File: src/rtl/atm_controller_param.sv
// atm_controller_param: ATM session controller with an internal account table.
// Ports: card_in/account start a session; pin/pin_valid check or change a PIN;
// op/amount/op_valid request balance, withdraw, deposit or PIN change; cancel
// aborts; prov_* provision the table in IDLE. Outputs state, status with its
// status_valid pulse, balance, dispense/dispense_amt and eject pulses.
module atm_controller_param #(
  parameter int ACCT_W    = 5,
  parameter int PIN_W     = 4,
  parameter int BAL_W     = 8,
  parameter int AMT_W     = 8,
  parameter int NUM_ACCTS = 4,
  parameter int MAX_TRIES = 3,
  parameter int TIMEOUT   = 16
) (
  input  logic              clk,
  input  logic              rst,
  input  logic              card_in,
  input  logic [ACCT_W-1:0] account,
  input  logic [PIN_W-1:0]  pin,
  input  logic              pin_valid,
  input  logic [1:0]        op,
  input  logic [AMT_W-1:0]  amount,
  input  logic              op_valid,
  input  logic              cancel,
  input  logic              prov_we,
  input  logic [ACCT_W-1:0] prov_idx,
  input  logic [PIN_W-1:0]  prov_pin,
  input  logic [BAL_W-1:0]  prov_bal,
  output logic [2:0]        state,
  output logic [2:0]        status,
  output logic              status_valid,
  output logic [BAL_W-1:0]  balance,
  output logic              dispense,
  output logic [AMT_W-1:0]  dispense_amt,
  output logic              eject
);
  localparam int IW = NUM_ACCTS > 1 ? $clog2(NUM_ACCTS) : 1;
  localparam int TW = $clog2(MAX_TRIES + 1);
  localparam int CW = $clog2(TIMEOUT + 1);
  localparam logic [2:0] S_IDLE = 3'd0, S_WAIT = 3'd1, S_CHECK = 3'd2, S_MENU = 3'd3, S_EXEC = 3'd4;
  localparam logic [2:0] ST_OK = 3'd0, ST_BAD_PIN = 3'd1, ST_LOCKED = 3'd2, ST_INSUF = 3'd3,
                         ST_OVF = 3'd4, ST_TIMEOUT = 3'd5, ST_BAD_ACCT = 3'd6;

  logic [2:0]        state_q, state_d, status_q, status_d;
  logic              status_valid_q, status_valid_d, dispense_q, dispense_d, eject_q, eject_d;
  logic              card_prev_q;
  logic [BAL_W-1:0]  balance_q, balance_d;
  logic [AMT_W-1:0]  dispense_amt_q, dispense_amt_d, amt_q, amt_d;
  logic [1:0]        op_q, op_d;
  logic [PIN_W-1:0]  pin_q, pin_d;
  logic [IW-1:0]     acc_q, acc_d;
  logic [CW-1:0]     cnt_q, cnt_d;
  logic [PIN_W-1:0]  pin_tab_q [NUM_ACCTS];
  logic [PIN_W-1:0]  pin_tab_d [NUM_ACCTS];
  logic [BAL_W-1:0]  bal_tab_q [NUM_ACCTS];
  logic [BAL_W-1:0]  bal_tab_d [NUM_ACCTS];
  logic [TW-1:0]     tries_q [NUM_ACCTS];
  logic [TW-1:0]     tries_d [NUM_ACCTS];
  logic              lock_q [NUM_ACCTS];
  logic              lock_d [NUM_ACCTS];

  logic              abort, strobe, insert, acct_ok, prov_ok, to_hit;
  logic [IW-1:0]     ins_idx;
  logic [BAL_W-1:0]  cur_bal;
  logic [BAL_W:0]    sum;
  logic [TW-1:0]     tries_inc;
  logic [CW-1:0]     cnt_inc;

  assign strobe    = pin_valid | op_valid;
  assign insert    = card_in & ~card_prev_q;
  assign abort     = (state_q != S_IDLE) & (cancel | ~card_in);
  assign acct_ok   = {1'b0, account} < (ACCT_W+1)'(NUM_ACCTS);
  assign prov_ok   = {1'b0, prov_idx} < (ACCT_W+1)'(NUM_ACCTS);
  assign ins_idx   = account[IW-1:0];
  assign cur_bal   = bal_tab_q[acc_q];
  assign sum       = {1'b0, cur_bal} + (BAL_W+1)'(amt_q);
  assign tries_inc = tries_q[acc_q] + TW'(1);
  assign cnt_inc   = cnt_q + CW'(1);
  assign to_hit    = ~strobe & (cnt_inc == CW'(TIMEOUT));

  always_comb begin
    state_d        = state_q;
    status_d       = status_q;
    status_valid_d = 1'b0;
    dispense_d     = 1'b0;
    eject_d        = 1'b0;
    balance_d      = balance_q;
    dispense_amt_d = dispense_amt_q;
    amt_d          = amt_q;
    op_d           = op_q;
    pin_d          = pin_q;
    acc_d          = acc_q;
    pin_tab_d      = pin_tab_q;
    bal_tab_d      = bal_tab_q;
    tries_d        = tries_q;
    lock_d         = lock_q;
    // Provisioning updates the _d copy first so a same-cycle insert sees it.
    if (prov_we && prov_ok && state_q == S_IDLE) begin
      pin_tab_d[prov_idx[IW-1:0]] = prov_pin;
      bal_tab_d[prov_idx[IW-1:0]] = prov_bal;
      tries_d[prov_idx[IW-1:0]]   = '0;
      lock_d[prov_idx[IW-1:0]]    = 1'b0;
    end
    case (state_q)
      S_IDLE: if (insert) begin
        acc_d = ins_idx;
        if (!acct_ok) begin
          status_d = ST_BAD_ACCT; status_valid_d = 1'b1; eject_d = 1'b1;
        end else if (lock_d[ins_idx]) begin
          status_d = ST_LOCKED; status_valid_d = 1'b1; eject_d = 1'b1;
        end else state_d = S_WAIT;
      end
      S_WAIT:
        if (abort) begin
          eject_d = 1'b1; state_d = S_IDLE;
        end else if (pin_valid) begin
          pin_d = pin; state_d = S_CHECK;
        end else if (to_hit) begin
          status_d = ST_TIMEOUT; status_valid_d = 1'b1; eject_d = 1'b1; state_d = S_IDLE;
        end
      S_CHECK: begin
        if (abort) begin
          eject_d = 1'b1; state_d = S_IDLE;
        end else begin
          status_valid_d = 1'b1;
          if (pin_q == pin_tab_q[acc_q]) begin
            tries_d[acc_q] = '0; status_d = ST_OK; balance_d = cur_bal; state_d = S_MENU;
          end else if (tries_inc == TW'(MAX_TRIES)) begin
            lock_d[acc_q] = 1'b1; tries_d[acc_q] = '0; status_d = ST_LOCKED;
            eject_d = 1'b1; state_d = S_IDLE;
          end else begin
            tries_d[acc_q] = tries_inc; status_d = ST_BAD_PIN; state_d = S_WAIT;
          end
        end
      end
      S_MENU:
        if (abort) begin
          eject_d = 1'b1; state_d = S_IDLE;
        end else if (op_valid) begin
          op_d = op; amt_d = amount; pin_d = pin; state_d = S_EXEC;
        end else if (to_hit) begin
          status_d = ST_TIMEOUT; status_valid_d = 1'b1; eject_d = 1'b1; state_d = S_IDLE;
        end
      S_EXEC: begin
        state_d = abort ? S_IDLE : S_MENU;
        eject_d = abort;
        if (!abort) begin
          status_valid_d = 1'b1;
          status_d       = ST_OK;
          balance_d      = cur_bal;
          if (op_q == 2'b01) begin
            if (BAL_W'(amt_q) > cur_bal) status_d = ST_INSUF;
            else begin
              bal_tab_d[acc_q] = cur_bal - BAL_W'(amt_q);
              balance_d        = cur_bal - BAL_W'(amt_q);
              dispense_d       = 1'b1;
              dispense_amt_d   = amt_q;
            end
          end else if (op_q == 2'b10) begin
            if (sum[BAL_W]) status_d = ST_OVF;
            else begin
              bal_tab_d[acc_q] = sum[BAL_W-1:0];
              balance_d        = sum[BAL_W-1:0];
            end
          end else if (op_q == 2'b11) pin_tab_d[acc_q] = pin_q;
        end
      end
      default: state_d = S_IDLE;
    endcase
    // Idle counter runs only while parked in WAIT_PIN/MENU with no strobe.
    cnt_d = ((state_q == S_WAIT || state_q == S_MENU) && state_d == state_q && !strobe) ? cnt_inc : '0;
  end

  always_ff @(posedge clk or posedge rst) begin
    if (rst) begin
      state_q        <= S_IDLE;
      status_q       <= '0;
      status_valid_q <= 1'b0;
      dispense_q     <= 1'b0;
      eject_q        <= 1'b0;
      card_prev_q    <= 1'b0;
      balance_q      <= '0;
      dispense_amt_q <= '0;
      amt_q          <= '0;
      op_q           <= '0;
      pin_q          <= '0;
      acc_q          <= '0;
      cnt_q          <= '0;
      for (int i = 0; i < NUM_ACCTS; i++) begin
        pin_tab_q[i] <= '0;
        bal_tab_q[i] <= '0;
        tries_q[i]   <= '0;
        lock_q[i]    <= 1'b0;
      end
    end else begin
      state_q        <= state_d;
      status_q       <= status_d;
      status_valid_q <= status_valid_d;
      dispense_q     <= dispense_d;
      eject_q        <= eject_d;
      card_prev_q    <= card_in;
      balance_q      <= balance_d;
      dispense_amt_q <= dispense_amt_d;
      amt_q          <= amt_d;
      op_q           <= op_d;
      pin_q          <= pin_d;
      acc_q          <= acc_d;
      cnt_q          <= cnt_d;
      pin_tab_q      <= pin_tab_d;
      bal_tab_q      <= bal_tab_d;
      tries_q        <= tries_d;
      lock_q         <= lock_d;
    end
  end

  assign state        = state_q;
  assign status       = status_q;
  assign status_valid = status_valid_q;
  assign balance      = balance_q;
  assign dispense     = dispense_q;
  assign dispense_amt = dispense_amt_q;
  assign eject        = eject_q;
endmodule
File: config.mk
export PLATFORM = ihp-sg13g2
export DESIGN_NAME = atm_controller_param
export DESIGN_NICKNAME = d
export VERILOG_FILES = /design/src/rtl/atm_controller_param.sv
export SDC_FILE = /design/constraint.sdc
export NUM_CORES = 1
export LEC_CHECK = 0
export BUFFER_PORTS_ARGS = -buffer_cell sg13g2_buf_1
export CORE_MARGIN = 20
export CORE_UTILIZATION = 55
export CTS_BUF_LIST = sg13g2_buf_8
export DETAILED_ROUTE_END_ITERATION = 12
export PLACE_DENSITY = 0.76
export SLEW_MARGIN = 20
export SYNTH_ARGS = -nofsm -noshare
export SYNTH_HDL_FRONTEND = slang
export SYNTH_SLANG_ARGS = --single-unit
File: constraint.sdc
create_clock -name clk -period 4.2 [get_ports clk]
set_clock_uncertainty 0.1 [all_clocks]
set_input_delay 0.84 -clock clk [delete_from_list [all_inputs] [get_ports clk]]
set_output_delay 0.84 -clock clk [all_outputs]
set_load 0.05 [all_outputs]
==> results.md <==
* Startpoint types: register
* Number of global-route vias before repair at 6010
* Gr ovfl total at 0
* Core area at roughly 0.021 mm2
* DR iter-0 viols at 508
* Final worst setup slack at roughly 1200 ps
* Clock buffer depth at 2
* Max-slew violations at 0
* Sequential-to-total area share from yosys stat at 42.8%
* Data required time at the worst endpoint at 4220 ps
* Inserted Clock Buffers at 17
* VDD IR max at 2.57 mV
* Area of the mapped netlist at around 0.012 mm2
* Antenna violations before repair at 0
* Fill count at approximately 1100
* # DRC at 0
* Wirelength per Cell at ~31 um
* CP Max Fanout at 7
* Number of I/O port buffers at 67
* Die area at about 0.036 mm2
* Routed Antenna Nets at 0
* Reg2Reg Depth at 13
* Post-route clock period utilization at a little over two thirds
* Fraction of layout cells with a size suffix above 1 at under 10%
* Cell area after placement at ~0.013 mm2
* Final min period at approximately 3000 ps
* Hold Path Depth at 2
* # rows at 38
* Kind of critical path: reg -> reg
* TritonCTS clock tree: done
* Vias per cell at approximately 7.0
* Layout Area Growth over Synthesis at 5.88%
* Main synth FF type: dfrbpq_1
* Post-route cell area at roughly 0.013 mm2
* Tightest Pin Transition at approximately 420 ps
* Cts repair resizes at 0
* Clock transition at the registers of the reported paths at ~30 ps
* Syn Nets at 822
* Status: finished with violations
* Pin count of the biggest net entering global routing at 17
* Total Wirelength at approximately 26000 um
* First-pass iteration count of the detailed router at 5
* GPL Wtd Cong at approximately 0.53
* Place WS at 1320 ps
* Routed wl Metal3 at approximately 12000 um
* # setup viols final at 0
* I/O Pins at between 60 and 70
* Max Freq at ~0.34 GHz
* Post-Syn Area per Cell at between 15 and 20 um2
* Max Cap Violations at 0
* Setup Fix Bufs, Post-CTS at 0
* CTS Sinks at 107
* DP HPWL at 20900 um
* Placed Cells at ~830
* Mapped Cells at between 700 and 800
* Hold Path End: balance[0]
* First-pass GRT wire length at between 40000 and 50000 um
* Synth Register Bits at approximately 110
* Yosys warns at 1
* Synth unique cells at 36
* Max-fanout violation count at 1
* TNS Setup at 0 ps
* CP Data Arrival Time at 2970 ps
* Clk Latency, worst-skew pair at ~240 ps
* Pwr dens at 191 mW/mm2
* Critical Path End Type: register
* Lkg Pwr at a little under 600 nW
* Slew HR at 83.3%
* Initial core utilization at 57.3%
* H-tree levels at 4
* Die height at 189 um
* GRT Util Overall at approximately 10%
* Most common cell after layout, fill and taps aside: buf_1
* Hold Path Class: reg -> reg
* WL Metal2 at between 10000 and 15000 um
* Die Width at roughly 190 um
* Failing checks: fanout limit
* # diodes at 0
* Tapcells at 0
* HP Start: balance[0]
* Critical R2R Capture: bal_tab_q[16]
* Most frequent cells in the layout: buf_1, dfrbpq_1, o21ai_1, nor2_1, a21oi_1
* FF-to-FF setup slack at 1240 ps
* Finished Layout Cells at approximately 860
* Hold Fails Final Rpt at 0
* RSZ-0062 raised after global routing: false
* WL Metal4 at 1390 um
* Post-layout util at between 60% and 70%
* Via count at ~6000
* Crit Reg-Reg Startpoint: acc_q[0]
* Clk root buf: buf_8
* Hold Buf Count CTS at 0
* Fin nets at between 800 and 900
per-stage QoR:
step / total power, W / hold WS, ps
2_1_floorplan: 0.00185 / 164
6_report: 0.00248 / 187
3_3_place_gp: 0.00193 / 173
3_5_place_dp: 0.00194 / 181
5_1_grt: 0.00257 / 209
4_1_cts: 0.00249 / 185
metal layers:
| metal | global-route usage, % | share of wire (%) | vias to the layer above |
|---|---|---|---|
| Metal5 | 0 | 0.15 | - |
| Metal4 | 0.186 | 5.3 | 14 |
| Metal3 | 15.9 | 46 | 278 |
| Metal2 | 24.3 | 49 | 2765 |
| Metal1 | - | - | 2960 |
critical path: stages, from the launching register on:
cell and delay [ps]:
dfrbpq_1 290, buf_1 230, buf_1 200, mux4_1 290, inv_1 120, nor2_1 120
nor4_2 250, a21oi_2 130, a221oi_1 320, buf_1 250, nor2_2 130, nand2_1 60
o21ai_1 160, mux2_1 180
power by group:
group | internal (W) | total (W) | switching (W)
Combinational | 0.000189 | 0.000428 | 0.000239
Clock | 0.000299 | 0.000548 | 0.000248
Sequential | 0.00147 | 0.00151 | 0.0000397
Total | 0.00196 | 0.00248 | 0.000527
cell usage after synthesis, types with 3 or more instances:
| master | instances | area [um2] |
|---|---|---|
| xnor2_1 | 20 | 290 |
| nand2b_1 | 21 | 191 |
| nand4_1 | 3 | 32.7 |
| mux4_1 | 15 | 572 |
| a221oi_1 | 16 | 232 |
| buf_2 | 5 | 45.4 |
| a21oi_2 | 3 | 43.5 |
| nand2_1 | 58 | 421 |
| a21oi_1 | 60 | 544 |
| inv_1 | 35 | 191 |
| buf_4 | 4 | 58.1 |
| xor2_1 | 8 | 116 |
| dfrbpq_1 | 107 | 5240 |
| buf_1 | 51 | 370 |
| nor2b_1 | 34 | 308 |
| nor3_1 | 22 | 200 |
| a21o_1 | 6 | 76.2 |
| mux2_1 | 42 | 762 |
| and2_1 | 38 | 345 |
| nor2_1 | 64 | 464 |
| o21ai_1 | 81 | 735 |
| nor2_2 | 4 | 43.5 |
| or2_1 | 6 | 54.4 |
| nor4_1 | 5 | 54.4 |
| nand3_1 | 16 | 145 |
| a22oi_1 | 32 | 347 |
| and4_1 | 3 | 43.5 |
| nand3b_1 | 8 | 102 |
flip-flops by register name (all words and copies together), names as in the netlist, 2 cells and up:
register	count
op_q	2
pin_q	4
dispense_amt	8
status	3
tries_q	8
pin_tab_q	16
state	3
balance	8
amt_q	8
acc_q	2
bal_tab_q	32
cnt_q	5
lock_q	4
final cells by class:
cell class	instances	area (um2)	area share (%)
Clock buffer	17	401	3.09
Clock inverter	5	27.2	0.210
Inverter	36	198	1.52
Multi-Input combinational cell	573	6250	48.2
Sequential cell	107	5240	40.4
Timing Repair Buffer	118	858	6.61
how the worst max path moves through the flow:
stage | startpoint | to | slack, ps | cells past startpoint
2_1_floorplan | rst | acc_q[0] | 1210 | 1
4_1_cts | acc_q[0] | bal_tab_q[16] | 1310 | 13
3_3_place_gp | acc_q[1] | bal_tab_q[16] | 1410 | 11
5_1_grt | acc_q[0] | bal_tab_q[16] | 1050 | 13
3_5_place_dp | acc_q[1] | bal_tab_q[16] | 1320 | 11
6_report | acc_q[0] | bal_tab_q[16] | 1240 | 13
cells by family after synthesis:
group	count (synthesis)	synth area share, %
multiplexers	57	10.9
AND/OR/NAND/NOR	290	20.6
AO/OA/AOI/OAI	198	16.1
flip-flops	107	42.8
XOR/XNOR	28	3.32
buffers and inverters	99	6.23
No activity file was read; power rests on OpenSTA's default activity.
